### config.mk
export PLATFORM = asap7
export DESIGN_NAME = mem_arbiter
export DESIGN_NICKNAME = d
export VERILOG_FILES = /design/src/rtl/mem_arbiter.sv
export SDC_FILE = /design/constraint.sdc
export NUM_CORES = 1
export LEC_CHECK = 0
export BUFFER_PORTS_ARGS = -buffer_cell BUFx2_ASAP7_75t_R
export CAP_MARGIN = 5
export CORE_UTILIZATION = 52
export CORNER = WC
export DETAILED_ROUTE_END_ITERATION = 8
export GPL_TIMING_DRIVEN = 0
export PLACE_DENSITY_LB_ADDON = 0.15
export SYNTH_ARGS = -nofsm -noshare
export SYNTH_HDL_FRONTEND = slang
export SYNTH_SLANG_ARGS = --single-unit
export TNS_END_PERCENT = 50
### constraint.sdc
# times in ps, capacitances in fF
create_clock -name clk -period 365 [get_ports clk]
set_input_delay 18.25 -clock clk [delete_from_list [all_inputs] [get_ports clk]]
set_output_delay 18.25 -clock clk [all_outputs]
set_load 1 [all_outputs]
### src/rtl/mem_arbiter.sv
// mem_arbiter: shares one memory port between the fetch stage (IF) and the
// data stage (MEM). MEM normally has priority; a saturating starvation
// counter hands the port to IF after STARVE_MAX MEM grants while IF waited.
//
// Handshake: a requester holds its request (if_req / mem_rd / mem_wr) until it
// sees its one-cycle done pulse. On the memory side m_req and its payload stay
// stable until m_ready is seen high; m_ready is a single-cycle completion that
// may come any number (>=1) of cycles after m_req rises, and is ignored
// whenever no grant is outstanding.
module mem_arbiter #(
  parameter int ADDR_W     = 32,
  parameter int DATA_W     = 32,
  parameter int STARVE_MAX = 3
) (
  input  logic              clk,
  input  logic              rst,
  input  logic              if_req,
  input  logic [ADDR_W-1:0] if_addr,
  output logic [DATA_W-1:0] if_rdata,
  output logic              if_done,
  input  logic              mem_rd,
  input  logic              mem_wr,
  input  logic [ADDR_W-1:0] mem_addr,
  input  logic [DATA_W-1:0] mem_wdata,
  output logic [DATA_W-1:0] mem_rdata,
  output logic              mem_done,
  output logic              freeze,
  output logic              m_req,
  output logic              m_we,
  output logic [ADDR_W-1:0] m_addr,
  output logic [DATA_W-1:0] m_wdata,
  input  logic [DATA_W-1:0] m_rdata,
  input  logic              m_ready,
  output logic [1:0]        dbg_state,
  output logic [7:0]        dbg_starve
);

  localparam int CNT_W = (STARVE_MAX < 1) ? 1 : $clog2(STARVE_MAX + 1);
  localparam logic [CNT_W-1:0] STARVE_LIM = CNT_W'(STARVE_MAX);

  typedef enum logic [1:0] {
    IDLE    = 2'd0,
    GNT_IF  = 2'd1,
    GNT_MEM = 2'd2,
    RESP    = 2'd3
  } state_t;

  state_t            state_q, state_d;
  logic              m_req_q, m_req_d;
  logic              m_we_q, m_we_d;
  logic [ADDR_W-1:0] m_addr_q, m_addr_d;
  logic [DATA_W-1:0] m_wdata_q, m_wdata_d;
  logic [DATA_W-1:0] if_rdata_q, if_rdata_d;
  logic [DATA_W-1:0] mem_rdata_q, mem_rdata_d;
  logic              if_done_q, if_done_d;
  logic              mem_done_q, mem_done_d;
  logic [CNT_W-1:0]  starve_q, starve_d;

  logic mem_any;
  assign mem_any = mem_rd | mem_wr;

  // State and all registered outputs; reset abandons any transaction in flight.
  always_ff @(posedge clk) begin
    if (!rst) begin
      state_q     <= IDLE;
      m_req_q     <= 1'b0;
      m_we_q      <= 1'b0;
      m_addr_q    <= '0;
      m_wdata_q   <= '0;
      if_rdata_q  <= '0;
      mem_rdata_q <= '0;
      if_done_q   <= 1'b0;
      mem_done_q  <= 1'b0;
      starve_q    <= '0;
    end else begin
      state_q     <= state_d;
      m_req_q     <= m_req_d;
      m_we_q      <= m_we_d;
      m_addr_q    <= m_addr_d;
      m_wdata_q   <= m_wdata_d;
      if_rdata_q  <= if_rdata_d;
      mem_rdata_q <= mem_rdata_d;
      if_done_q   <= if_done_d;
      mem_done_q  <= mem_done_d;
      starve_q    <= starve_d;
    end
  end

  // Next-state: arbitration in IDLE, wait for m_ready in GNT_x, one RESP cycle.
  always_comb begin
    state_d     = state_q;
    m_req_d     = m_req_q;
    m_we_d      = m_we_q;
    m_addr_d    = m_addr_q;
    m_wdata_d   = m_wdata_q;
    if_rdata_d  = if_rdata_q;
    mem_rdata_d = mem_rdata_q;
    if_done_d   = 1'b0;
    mem_done_d  = 1'b0;
    starve_d    = starve_q;
    case (state_q)
      IDLE: begin
        if (if_req && (!mem_any || starve_q == STARVE_LIM)) begin
          state_d  = GNT_IF;
          m_req_d  = 1'b1;
          m_we_d   = 1'b0;
          m_addr_d = if_addr;
          starve_d = '0;
        end else if (mem_any) begin
          state_d   = GNT_MEM;
          m_req_d   = 1'b1;
          // Read and write together is a write.
          m_we_d    = mem_wr;
          m_addr_d  = mem_addr;
          m_wdata_d = mem_wdata;
          if (if_req && starve_q != STARVE_LIM) begin
            starve_d = starve_q + 1'b1;
          end
        end
      end
      GNT_IF: begin
        if (m_ready) begin
          state_d    = RESP;
          m_req_d    = 1'b0;
          m_we_d     = 1'b0;
          if_rdata_d = m_rdata;
          if_done_d  = 1'b1;
        end
      end
      GNT_MEM: begin
        if (m_ready) begin
          state_d = RESP;
          m_req_d = 1'b0;
          m_we_d  = 1'b0;
          if (!m_we_q) begin
            mem_rdata_d = m_rdata;
          end
          mem_done_d = 1'b1;
        end
      end
      RESP: begin
        state_d = IDLE;
      end
      default: begin
        state_d = IDLE;
      end
    endcase
  end

  // Stall the pipeline while a request is pending or being served.
  always_comb begin
    freeze = 1'b0;
    case (state_q)
      IDLE:    freeze = if_req | mem_any;
      GNT_IF:  freeze = 1'b1;
      GNT_MEM: freeze = 1'b1;
      default: freeze = 1'b0;
    endcase
  end

  assign m_req      = m_req_q;
  assign m_we       = m_we_q;
  assign m_addr     = m_addr_q;
  assign m_wdata    = m_wdata_q;
  assign if_rdata   = if_rdata_q;
  assign mem_rdata  = mem_rdata_q;
  assign if_done    = if_done_q;
  assign mem_done   = mem_done_q;
  assign dbg_state  = state_q;
  assign dbg_starve = 8'(starve_q);

endmodule

After elaboration in Yosys (flattened, before gate mapping)
Cells that the tools add are included.
{"block": "totals", "regBits": 136, "input_bits": 134, "output_inout_bits": 143, "word_cells": 58}
{"block": "classes", "add_sub_neg": 1, "n_eq_ne": 7, "n_mux": 18, "bitwise_logic": 4, "n_reduce_logical": 18}
{"cell": "$mux W32", "n": 2}
{"cell": "$mux W2", "n": 6}
{"cell": "$reduce_and A3 Y1", "n": 4}
{"cell": "$reduce_and A2 Y1", "n": 5}
{"cell": "$eq A2 B2 Y1 const B", "n": 3}
{"cell": "$mux W1", "n": 6}
{"cell": "$pmux W1 S2", "n": 3}
{"cell": "$pmux W2 S3", "n": 1}
{"cell": "$reduce_bool A2 Y1", "n": 3}
{"cell": "$ne A3 B3 Y1 const B", "n": 1}
{"cell": "$add A2 B1 Y2 const B", "n": 1}
{"cell": "$eq A2 B1 Y1 const B", "n": 1}
{"cell": "$logic_and A1 B1 Y1", "n": 2}
{"cell": "$logic_not A2 Y1", "n": 1}
{"cell": "$ne A2 B1 Y1 const B", "n": 1}
{"cell": "$ne A2 B2 Y1 const B", "n": 1}
{"cell": "$not A1 Y1", "n": 2}
{"cell": "$or A1 B1 Y1", "n": 2}
{"cell": "$reduce_or A2 Y1", "n": 1}
{"cell": "$logic_not A1 Y1", "n": 1}
{"cell": "$logic_or A1 B1 Y1", "n": 1}

Logic depth before layout (Yosys ltp)
Gate-level depths: netlist of run 1.
{"block": "logic_depth", "word_depth": 6, "depth_mapped": 6}

Worst setup path after synthesis of run 1
OpenSTA, ideal clock, no wires.
{"block": "synth_timing", "path_kind": "register to register", "from": "register state_q[0], in the netlist dbg_state[0]", "to": "register mem_rdata_q[10], in the netlist mem_rdata[10]", "setup_time_ps": 27.6, "arrival_time_ps": 318.0, "required_ps": 337.4, "slack_ps": 19.5, "path_stages_with_launch": 6, "path_cell_list": "DFFHQNx1 BUFx3 AND4x1 BUFx3 OA211x2 BUFx2"}
{"block": "synth_via", "elab_chain_cells": 2}
{"element": "start: declaration", "line": "48", "rtl": "state_t state_q, state_d;"}
{"element": "start signal: assignment", "line": "76", "rtl": "state_q <= state_d;"}
{"element": "$eq A2 B2 Y1", "line": "101", "rtl": "case (state_q)"}
{"element": "$reduce_and A3 Y1 (no line)"}
{"element": "end signal: assignment", "line": "82", "rtl": "mem_rdata_q <= mem_rdata_d;"}
{"element": "end: declaration", "line": "54", "rtl": "logic [DATA_W-1:0] mem_rdata_q, mem_rdata_d;"}
No other way between the ends.
A chain may end at the register's enable or synchronous reset.

Worst setup path in the final report of run 1
{"block": "layout_timing", "from": "register state_q[1], in the netlist dbg_state[1]", "to": "register m_wdata_q[8], in the netlist m_wdata[8]"}
{"block": "layout_via", "elab_chain_cells": 2}
{"element": "$logic_not A2 Y1", "line": "101"}
{"element": "$reduce_and A3 Y1 (no line)"}
{"element": "end signal: assignment", "line": "80", "rtl": "m_wdata_q <= m_wdata_d;"}
{"element": "end: declaration", "line": "52", "rtl": "logic [DATA_W-1:0] m_wdata_q, m_wdata_d;"}
No other way between the ends.

==> results.md, run 1 <==
- OpenSTA, run right after detailed placement, puts the worst setup slack at -18.7 ps.
- The number of ports placed on the die boundary is 277.
- The number of hold-slack violations in the final timing report came to 0.
- The synthesized netlist occupies a cell area of 104 µm².
- Relative to the synthesized area, the layout overhead comes to 49.2%.
- The die is 16.1 µm tall.
- The highest fanout seen on the critical path is 10.
- The detailed router placed 10195 vias in this run.
- For this run, the register share of the synthesized area comes to 0.383.
- The measured slew at the worst slew-check pin is 97.5 ps.
- For this run, the total global-route usage over all layers was measured as 0.139.
- The M4 wirelength from detailed routing is 376 µm.
- Using the TritonRoute via totals, the vias-per-cell ratio works out to 6.82.
- The number of clock buffers inserted by TritonCTS is 17.
- After detailed routing, the total wire length is 3140 µm.
- The final period utilization is 1.03.
- The final count of pins violating max slew is 0.
- In this run the mean area of a mapped cell was 0.127 µm².
- The final antenna diode count is 0.
- By count the netlist is led by 168 x INVx1_ASAP7_75t_R, 136 x DFFHQNx1_ASAP7_75t_R, 130 x OA211x2_ASAP7_75t_R, 123 x BUFx2_ASAP7_75t_R.
- Max-cap violations in this run came to 0.
- The worst clock skew on the final layout is 7.64 ps.
- In the final routing, the length of wire on M2 measures 1050 µm.
- The category of the worst setup path capture point is a flip-flop.
- In the synthesized netlist, the number of instances is 815.
- The detail route stage leaves a number of antenna-violating nets equal to 0.
- The root buffer selected by CTS is BUFx4_ASAP7_75t_R.
- Summed over all cells, the static leakage comes to 2000 nW.
- Setup repair after global routing could not meet its margin everywhere.
- In the synthesized netlist the dominant register cell turns out to be DFFHQNx1_ASAP7_75t_R.
- The maximum achievable frequency is 2.65 GHz.
- The min-delay analysis places its worst path in the category in -> reg.
- Detailed routing placed a total of 1520 µm of wire on M3.
- Global routing finished with a remaining overflow of 0.
- The CTS H-tree depth is 4.
- The TritonCTS clock tree is done.
- After synthesis, the cell types taking the most area are DFFHQNx1_ASAP7_75t_R 38%, OA211x2_ASAP7_75t_R 15%, BUFx2_ASAP7_75t_R 8.7%.
- The final reports fail on negative setup slack.
- The initial standard-cell utilization of the core is 0.536.
- The detailed router finished its first iteration with 223 violations.
- The flow ran to the end, but the final reports show violations.
- The total number of placement rows is 51.
- The per-cell routed wire length is 2.10 µm.
- The floorplan step set the die width to 16.1 µm.
- In the final layout, the share of cells above drive strength 1 is 0.633.
- For this run, the number of Yosys warnings is 1.
- The final worst slack is -12.5 ps.
- The register bit total from synthesis is 136.
- The global-route wire length before repair is 4710 µm.
- Setup violations remaining at the end of the flow were counted as 38.
- After synthesis, the netlist uses 27 different library cells.
- The worst setup path is launched from a flip-flop.
- The number of clock sinks is 136.
- The critical path class is reg -> reg.
- The minimum period implied by the final worst setup slack is 377 ps.
- The core region is 193 µm².
- The cell taking the most area after synthesis is DFFHQNx1_ASAP7_75t_R.
- The data required time at the worst endpoint is 456 ps.
- The first TritonRoute pass finished after 4 iterations.
- IR analysis of the VDD net gives a maximum drop of 4.19 mV.
- The count of buffers from port buffering is 268.
- The share of synthesized registers carrying an async set or reset is 0.
- The leading cell type by number of instances after synthesis is INVx1_ASAP7_75t_R.
- The final weighted congestion in routability-driven placement is 0.572.
- The worst max-slew margin expressed relative to the limit is 0.695.
- At the end of the flow the core is filled with cells to 0.800.
- The detailed-route DRC error count is 0.
- The clock latency reported for the late side of the worst-skew pair is 122 ps.
- The HPWL after detailed placement is 1950 µm.
- The clock slew at the register clock pins of the worst setup and hold paths is 24 ps.
- The power per standard cell area is 8010 nW/µm².
- For this run, the post-layout net count is 1514.
- The share of synthesized area in the top cell type comes to 0.383.
- The data arrival at the endpoint of the critical path is 469 ps.
- The number of global-route vias before repair is 9655.
- The floorplan step defined a die boundary enclosing 260 µm².
- Entering global routing, the biggest net connects 17 pins.
- The largest buffer count on any clock path is 2.
## per-stage QoR
stage                     setup TNS (ps)  instances  hold slack [ps]  instance area, µm²  power [mW]
after floorplan                        0        820             28.5                 104       0.652
after global placement              -724       1190             57.5                 126       0.746
after detailed placement            -880       1190             58.6                 126       0.747
after CTS                           -176       1473            -20.2                 152        1.22
after global routing                -633       1495             2.54                 155        1.27
final                               -248       1495             6.31                 155        1.24
## cell type report
| type | instances | area [µm²] |
|---|---|---|
| Buffer | 153 | 13.2 |
| Clock buffer | 25 | 5.95 |
| Clock inverter | 7 | 0.700 |
| Fill cell | 796 | 38.8 |
| Inverter | 171 | 7.55 |
| Multi-Input combinational cell | 354 | 44.5 |
| Sequential cell | 136 | 39.7 |
| Tap cell | 102 | 2.97 |
| Tie cell | 6 | 0.262 |
| Timing Repair Buffer | 541 | 39.8 |
## placed cells by master (no fill, tap or decap), types with 32 or more instances in the layout
master                netlist  layout
BUFx2_ASAP7_75t_R         123     650
INVx1_ASAP7_75t_R         168     167
DFFHQNx1_ASAP7_75t_R      136     136
OA211x2_ASAP7_75t_R       130     130
OAI21x1_ASAP7_75t_R        34      34
AOI221x1_ASAP7_75t_R       34      34
AOI211x1_ASAP7_75t_R       32      32
OR4x1_ASAP7_75t_R          32      32
OR5x1_ASAP7_75t_R          32      32
NAND2x1_ASAP7_75t_R        33      32
## kinds of logic (layout without fill, tap and decap cells)
logic type / after synthesis / count (layout) / share of synthesized area
flops: 136 / 136 / 0.383
compound gates: 241 / 241 / 0.319
other cells: 1 / 6 / 0.000422
buf+inv: 324 / 897 / 0.188
simple gates: 113 / 113 / 0.110
## power breakdown
part           internal [mW]  switching, mW
Clock                  0.282          0.152
Combinational          0.194          0.168
Sequential             0.416         0.0236
## state kept, by name, indices dropped and copies added (netlist names)
signal,flops
mem_rdata,32
starve_q,2
dbg_state,2
m_we,1
mem_done,1
if_done,1
m_req,1
m_addr,32
if_rdata,32
m_wdata,32
## worst max-delay path: stages (launching register included)
cell and delay [ps]:
DFFHQNx1_ASAP7_75t_R 74, BUFx3_ASAP7_75t_R 42, BUFx6f_ASAP7_75t_R 30, OA211x2_ASAP7_75t_R 76, BUFx6f_ASAP7_75t_R 43, OA211x2_ASAP7_75t_R 55, AOI211x1_ASAP7_75t_R 26
## worst paths after layout
| kind | start | endpoint | slack, ps | cells past startpoint |
|---|---|---|---|---|
| worst max-delay path | dbg_state[1] | m_wdata[8] | -12 | 6 |
| worst max register to register | dbg_state[1] | m_wdata[8] | -12 | 6 |
| worst min-delay path | mem_addr[26] | m_addr[26] | 6 | 6 |
| worst min register to register | m_wdata[3] | m_wdata[3] | 85 | 1 |
## metal layers
layer,part of all wire,track usage
M2,0.34,0.301
M3,0.48,0.278
M4,0.12,0.0468
M5,0.061,0.0540
M6,0,0
M7,0,0
## what timing repair did
action | 4_1_cts | 5_1_grt
endpoints found under the hold margin | 111 | 16
gates cloned | 0 | 1
gates resized for setup | 23 | 26
endpoints found under the setup margin | 63 | 119
setup buffers | 5 | 5
hold buffers | 246 | 16
Note: power is estimated with default switching activity, not from simulation.
==> inputs of run 2 (changes only) <==
--- a/config.mk
+++ b/config.mk
@@ -7,8 +7,9 @@
 export LEC_CHECK = 0
 export BUFFER_PORTS_ARGS = -buffer_cell BUFx2_ASAP7_75t_R
 export CAP_MARGIN = 5
-export CORE_UTILIZATION = 52
+export CORE_UTILIZATION = 47
 export CORNER = WC
+export CTS_BUF_LIST = BUFx16f_ASAP7_75t_R
 export DETAILED_ROUTE_END_ITERATION = 8
 export GPL_TIMING_DRIVEN = 0
 export PLACE_DENSITY_LB_ADDON = 0.15
==> constraint.sdc (replaced) <==
# times in ps, capacitances in fF
create_clock -name clk -period 320 [get_ports clk]
set_input_delay 16 -clock clk [delete_from_list [all_inputs] [get_ports clk]]
set_output_delay 16 -clock clk [all_outputs]
set_load 1 [all_outputs]
==> run 2 against run 1 <==
The flow still finishes with violations (negative setup slack); via count fell by 12%; final area fell by 7.5%; fmax rose by 8.5%; largest power group unchanged; critical endpoint is now mem_rdata[24]; power rose by 10%; sequential cell count did not move; sequential power rose by 14%.
==> results.md, run 2 (synthesis results as in run 1) <==
- The flow ran to the end, but the final reports show violations.
- The final reports fail on negative setup slack.
- The share of total power dissipated in combinational logic is 0.280.
- The number of filler instances in the final layout is 1149.
- Setup repair after global routing could not meet its margin everywhere.
- The height of the chip is 16.8 µm.
- The number of clock buffers inserted by TritonCTS is 17.
- The count of buffers from port buffering is 268.
- The minimum period implied by the final worst setup slack is 348 ps.
- The detailed router placed 8962 vias in this run.
- The number of global-route vias before repair came to 8522.
- The data required time at the worst endpoint is 381 ps.
- The M3 global-route usage is 0.205.
- Dividing the detail-routed via count by the number of cells gives 6.79.
- The starting DRC count in detailed routing is 186.
- In the routed design, unresolved DRC markers number 0.
- The final antenna diode count is 0.
- In the global route stage, M2 resource usage came out at 0.271.
- TritonCTS built the clock tree.
- At the later pin of the worst-skew pair, clock insertion delay measures 83 ps.
- For this run, global-route usage on M4 was measured as 0.0490.
- The most used routing layer in global routing is M2.
- The final setup violation count is 123.
- Counting along the longest clock path gives a buffer depth of 2.
- The root buffer selected by CTS is BUFx16f_ASAP7_75t_R.
- STA classifies the critical path endpoint as a flip-flop.
- The worst reg-to-reg path cell count is 6.
- After global routing the overflow that remains totals 0.
- Relative to the synthesized area, the layout overhead comes to 37.9%.
- The die is 16.8 µm wide.
- For flop-to-flop paths, the worst setup slack is -28 ps.
- The utilization of the core after routing is 0.662.
- The cell internal power dissipation is 978 µW.
- The area enclosed by the die boundary is 284 µm².
- The post-route total power is 1.37 mW.
- The final worst slack is -27.9 ps.
- The switching power total is 386 µW.
- In the finished design, the share of the clock period the worst path needs comes to 1.09.
- The number of clock sinks is 136.
- The highest fanout seen on the critical path is 5.
- Headroom to the max-slew limit came out at 0.701.
- The overall global routing resource usage is 0.116.
- The routed design has 2740 µm of wire.
- The share of power burned in registers is 0.368.
- The top cell types in the final layout, fill and taps aside, are 436 x BUFx2_ASAP7_75t_R, 169 x INVx1_ASAP7_75t_R, 136 x DFFHQNx1_ASAP7_75t_R, 131 x OA211x2_ASAP7_75t_R, 37 x BUFx3_ASAP7_75t_R.
- The share of total power dissipated in the clock network is 0.352.
- The worst-case IR drop observed on VDD is 4.79 mV.
- The core region is 216 µm².
- The final count of pins violating max slew is 0.
- The power per standard cell area is 9560 nW/µm².
- The total number of placement rows is 54.
- Across all hold checks on the routed design, the worst slack comes to 4.63 ps.
- At the end of routability-driven placement, the weighted congestion stood at 0.548.
- In this run the count of I/O pins placed on the die edge is 277.
- The count of TritonRoute iterations in the first routing pass is 4.
- The max-capacitance violation count is 0.
- The worst register-to-register path ends at mem_rdata[24].
- STA classifies the critical path startpoint as a flip-flop.
- The sequential cell area is 39.7 µm².
- The number of hold-slack violations in the final timing report is 0.
- The timing endpoint of the critical path is mem_rdata[24].
- After clock tree synthesis, the clock-pin slew on the worst setup and hold paths is 17 ps.
- After detailed routing, the average wire length per cell comes to 2.07 µm.
- The worst register-to-register path begins at dbg_state[0].
- Entering global routing, the biggest net connects 17 pins.
- Of the cells placed in the final design, the portion with a size suffix greater than 1 is 0.578.
- Setup total negative slack on the finished layout was measured at -2076 ps.
- The initial standard-cell utilization of the core is 0.480.
- The library cell used most frequently in the layout, excluding fill and tap cells, is BUFx2_ASAP7_75t_R.
- The maximum achievable frequency is 2.87 GHz.
- The switching power as a share of total power is 0.282.
- The measured slew at the worst slew-check pin is 95.6 ps.
- In this run the worst setup path begins at dbg_state[0].
- On the final layout, the worst clock skew is 8.17 ps.
- The number of nets still failing antenna checks after routing is 0.
- The global-route wire length before repair is 4220 µm.
- Data on the critical path arrives at its endpoint at 409 ps.
- The H-tree was split into 4 levels.
- Summing all multi-input logic gate instances after layout gives 44.7 µm².
- The worst setup path is of the reg -> reg kind.
- Summed over all nets, the half-perimeter wirelength after detailed placement is 1980 µm.
- Summed over all cells, the static leakage comes to 1860 nW.
- For this run, the post-layout net count is 1335.
- The class of the tightest hold or removal check is in -> reg.
==> run 2: cell count changes in the layout (fill, tap and decap cells not counted), sizes merged <==
cell,delta
BUF,-189
OA211,+1
CKINVDC,+1
INV,+6
==> run 2: layout make-up <==
class                           instances  share of cell area
Buffer                                128              0.0843
Clock buffer                           17              0.0382
Sequential cell                       136               0.277
Tie cell                                6             0.00184
Tap cell                              108              0.0220
Multi-Input combinational cell        355               0.313
Clock inverter                         13             0.00847
Timing Repair inverter                  1            0.000306
Inverter                              171              0.0529
Timing Repair Buffer                  385               0.202
==> run 2: power by group through the flow <==
| stage | registers, mW | clock network [mW] | logic [mW] |
|---|---|---|---|
| floorplan | 0.509 | 0 | 0.240 |
| global placement | 0.512 | 0 | 0.345 |
| detailed placement | 0.512 | 0 | 0.346 |
| CTS | 0.502 | 0.485 | 0.384 |
| global route | 0.504 | 0.501 | 0.403 |
| finish | 0.503 | 0.481 | 0.383 |
==> run 2: per-stage QoR <==
step                cells  setup WS (ps)  instance area, µm²
floorplan             820          -19.1                 105
global placement     1196          -49.9                 127
detailed placement   1196          -48.9                 127
CTS                  1340          -28.9                 144
global route         1320          -35.8                 143
finish               1320          -27.9                 143
==> run 2: how the worst min path moves through the flow <==
stage                       to  depth (start not counted)    startpoint  slack, ps
finish              m_addr[19]                          4   if_addr[19]          5
global route        m_addr[20]                          4   if_addr[20]          3
CTS                 m_addr[19]                          4   if_addr[19]          3
detailed placement   m_addr[6]                          3   mem_addr[6]         56
global placement    m_addr[20]                          3  mem_addr[20]         55
floorplan            m_addr[0]                          2   mem_addr[0]         26
==> run 2: what timing repair did <==
action / 4_1_cts / 5_1_grt
hold buffers: 96 / 0
gates resized for setup: 47 / 37
setup buffers: 13 / 2
setup endpoints to repair: 135 / 135
pin swaps: 4 / 10
cloned: 5 / 3
hold endpoints to repair: 64 / 0
==> run 2: worst max-delay path, stage by stage, from the launching register on <==
cell                  delay (ps)
DFFHQNx1_ASAP7_75t_R          79
BUFx3_ASAP7_75t_R             42
BUFx6f_ASAP7_75t_R            35
AND4x2_ASAP7_75t_R            63
BUFx2_ASAP7_75t_R             43
OA211x2_ASAP7_75t_R           41
BUFx3_ASAP7_75t_R             24
==> run 2: per-layer routing <==
| layer | vias to the layer above | wire (µm) | part of all wire |
|---|---|---|---|
| M1 | 3544 | - | - |
| M2 | 4646 | 1090 | 0.40 |
| M3 | 603 | 1180 | 0.43 |
| M4 | 169 | 299 | 0.11 |
| M5 | 0 | 172 | 0.063 |
| M6 | 0 | 0 | 0 |
| M7 | - | 0 | 0 |
==> inputs of run 3 (changes only) <==
--- a/config.mk
+++ b/config.mk
@@ -5,6 +5,7 @@
 export SDC_FILE = /design/constraint.sdc
 export NUM_CORES = 1
 export LEC_CHECK = 0
+export ABC_CLOCK_PERIOD_IN_PS = 310
 export BUFFER_PORTS_ARGS = -buffer_cell BUFx2_ASAP7_75t_R
 export CAP_MARGIN = 5
 export CORE_UTILIZATION = 47
@@ -13,6 +14,7 @@
 export DETAILED_ROUTE_END_ITERATION = 8
 export GPL_TIMING_DRIVEN = 0
 export PLACE_DENSITY_LB_ADDON = 0.15
+export SLEW_MARGIN = 20
 export SYNTH_ARGS = -nofsm -noshare
 export SYNTH_HDL_FRONTEND = slang
 export SYNTH_SLANG_ARGS = --single-unit
==> constraint.sdc (replaced) <==
# times in ps, capacitances in fF
create_clock -name clk -period 310 [get_ports clk]
set_input_delay 15.5 -clock clk [delete_from_list [all_inputs] [get_ports clk]]
set_output_delay 15.5 -clock clk [all_outputs]
set_load 1 [all_outputs]
==> run 3 against run 2 <==
The run still ends with negative setup slack unresolved; core utilization rose by 1.8 points; setup slack got worse by 25 ps; sequential power rose by 3%; largest cell class unchanged; critical endpoint is now m_wdata[8].
==> results.md, run 3 (synthesis results as in run 1) <==
- The final worst slack is -53.2 ps.
- After floorplanning, the core was sized to cover 216 µm².
- The clock slew at the register clock pins of the worst setup and hold paths is 18 ps.
- Among all stages on the critical path, the largest delay is contributed by DFFHQNx1_ASAP7_75t_R.
- The cell internal power dissipation is 1.08 mW.
- Counting instances, the worst hold path has a depth of 4.
- The worst setup path is of the reg -> reg kind.
- The area growth from synthesis to layout is 41.7%.
- STA classifies the critical path startpoint as a flip-flop.
- The area enclosed by the die boundary is 284 µm².
- The most used routing layer in global routing is M2.
- For this run, global-route usage on M3 was measured as 0.217.
- The area occupied by multi-input gates is 44.9 µm².
- The first global-routing pass estimated 4300 µm of wire.
- The TritonCTS clock tree is done.
- Static timing analysis puts the maximum clock frequency at 2.75 GHz.
- The share of total power dissipated in the clock network is 0.381.
- In the global route stage, M2 resource usage came out at 0.265.
- The detail route stage leaves a number of antenna-violating nets equal to 0.
- For the pin with the worst max-slew slack, the measured transition is 97.7 ps.
- The number of hold-slack violations in the final timing report is 0.
- The flow ran to the end, but the final reports show violations.
- The maximum number of pins on one net before global-route repair is 17.
- The number of global-route vias before repair was 8709.
- The maximum cell stage delay along the critical path is 88 ps.
- The die is 16.8 µm wide.
- In the final layout, flip-flops and latches occupy 39.7 µm².
- The count of TritonRoute iterations in the first routing pass is 4.
- The worst clock skew on the final layout is 11.1 ps.
- The data required time at the worst endpoint is 364 ps.
- The library cells used most frequently in the layout, excluding fill and tap cells, are 426 x BUFx2_ASAP7_75t_R, 166 x INVx1_ASAP7_75t_R, 136 x DFFHQNx1_ASAP7_75t_R, 131 x OA211x2_ASAP7_75t_R, 53 x BUFx3_ASAP7_75t_R.
- STA classifies the critical path endpoint as a flip-flop.
- In the global route stage, M4 resource usage came out at 0.0467.
- Setup slack on the worst reg-to-reg path comes out at -53 ps.
- IR analysis of the VDD net gives a maximum drop of 5.05 mV.
- At the later pin of the worst-skew pair, clock insertion delay measures 85 ps.
- The via density per instance is 6.90.
- The logic gate share of total power is 0.275.
- In the final layout, the share of cells above drive strength 1 is 0.584.
- The worst register-to-register path ends at m_wdata[8].
- The worst reg-to-reg path cell count is 5.
- The starting DRC count in detailed routing is 218.
- The worst hold path belongs to the class in -> reg.
- Of all nets on the critical path, the largest fanout is 5.
- The per-cell routed wire length is 2.14 µm.
- The number of ports placed on the die boundary is 277.
- In this run the vertical extent of the chip is 16.8 µm.
- The count of placed standard cells including taps is 1196.
- In this run the critical register-to-register path is launched from dbg_state[0].
- The count of buffers from port buffering is 268.
- The initial standard-cell utilization of the core is 0.480.
- The final count of pins violating max slew is 0.
- In the finished design, the share of the clock period the worst path needs comes to 1.17.
- The root buffer selected by CTS is BUFx16f_ASAP7_75t_R.
- The detailed-placement wirelength estimate is 1980 µm.
- The final reports fail on negative setup slack.
- The layout has 1142 filler cells.
- The startpoint identified for the worst hold timing path is if_addr[19].
- The longest clock path from root to sink contains 2 buffers.
- Setup repair after global routing could not meet its margin everywhere.
- In the final design database the tool counted 1346 nets.
- The critical path goes through BUFx3, OA211x2, BUFx3, OA211x2, AOI211x1.
- The final antenna diode count is 0.
- The congestion estimate from routability-driven global placement came to 0.562.
- The worst max-slew margin expressed relative to the limit is 0.695.
- The routed layout has 9202 vias.
- The most common library cell in the layout ignoring fill and taps is BUFx2_ASAP7_75t_R.
- STA puts the critical path data arrival time at 417 ps.
- The switching power total is 426 µW.
- Of the total power, registers draw 0.344.
- The minimum period implied by the final worst setup slack is 363 ps.
- The post-route non-filler standard cell count is 1333.
- The overall global routing resource usage is 0.118.
- The worst-case hold path end point is m_addr[19].
- The tree built by TritonCTS fans out to 136 sinks.
- After detailed routing, the total wire length is 2850 µm.
- The total number of placement rows is 54.
- The switching power as a share of total power is 0.282.
- The final setup violation count is 123.
- In this run the number of H-tree levels came out at 4.
- The total global routing overflow is 0.
- In the routed design, unresolved DRC markers number 0.
- The number of clock buffers inserted by TritonCTS is 17.
- Adding up every negative setup slack in the final design gives -4652 ps.
- The max-capacitance violation count is 0.
- The leakage power figure is 1950 nW.
- The power per standard cell area is 10300 nW/µm².
## run 3: changes by cell type in the layout (fill, tap and decap cells not counted), sizes merged
cell and delta:
BUF +13, INV -5, CKINVDC +4, AND2 +1
## run 3: layout make-up
cell class              count  share of cell area
tie cells                   6             0.00179
repair buffers            392               0.201
clock buffers              20              0.0437
inverters                 171              0.0523
multi-input cells         356               0.306
clock inverters            12              0.0153
well taps                 108              0.0215
plain buffers             131              0.0886
flip-flops and latches    136               0.270
repair inverters            1            0.000397
## run 3: per-layer routing
layer | wire [µm] | part of all wire
M4 | 314 | 0.11
M7 | 0 | 0
M2 | 1090 | 0.38
M3 | 1260 | 0.44
M6 | 0 | 0
M5 | 190 | 0.067
## run 3: power groups by stage
stage | sequential [mW] | combinational [mW] | clock [mW]
finish | 0.518 | 0.415 | 0.574
global route | 0.520 | 0.435 | 0.593
CTS | 0.518 | 0.397 | 0.577
detailed placement | 0.528 | 0.357 | 0
global placement | 0.529 | 0.355 | 0
floorplan | 0.525 | 0.247 | 0
## run 3: metrics by stage
stage,hold WS (ps),worst slack [ps],power (mW),util,instance area [µm²]
final,1.72,-53.2,1.51,0.680,147
after global routing,0.976,-63.3,1.55,0.680,147
after CTS,1.26,-50.8,1.49,0.673,145
after detailed placement,55.4,-60.0,0.885,0.590,127
after global placement,54.8,-60.9,0.884,0.590,127
after floorplan,25.8,-29.1,0.773,-,105
## run 3: worst max-delay path: cells and delay by family (launching register included)
kind                   cells  cell delay (ps)
AO/OA/AOI/OAI              3              157
flip-flops                 1               88
buffers and inverters      2               87
## run 3: worst max path at each step
stage	start	end	slack (ps)	cells after the start
6_report	dbg_state[0]	m_wdata[8]	-53	5
5_1_grt	dbg_state[0]	m_wdata[8]	-63	5
4_1_cts	dbg_state[0]	m_wdata[9]	-51	5
3_5_place_dp	dbg_state[0]	mem_rdata[14]	-60	5
3_3_place_gp	dbg_state[0]	mem_rdata[21]	-61	5
2_1_floorplan	dbg_state[0]	mem_rdata[10]	-29	5
## run 3: repair_timing
item,in CTS,in global routing
cloned,7,6
hold buffers,96,0
pin swaps,9,15
setup buffers,14,4
hold endpoints to repair,64,0
gates resized for setup,60,44
setup endpoints to repair,140,135
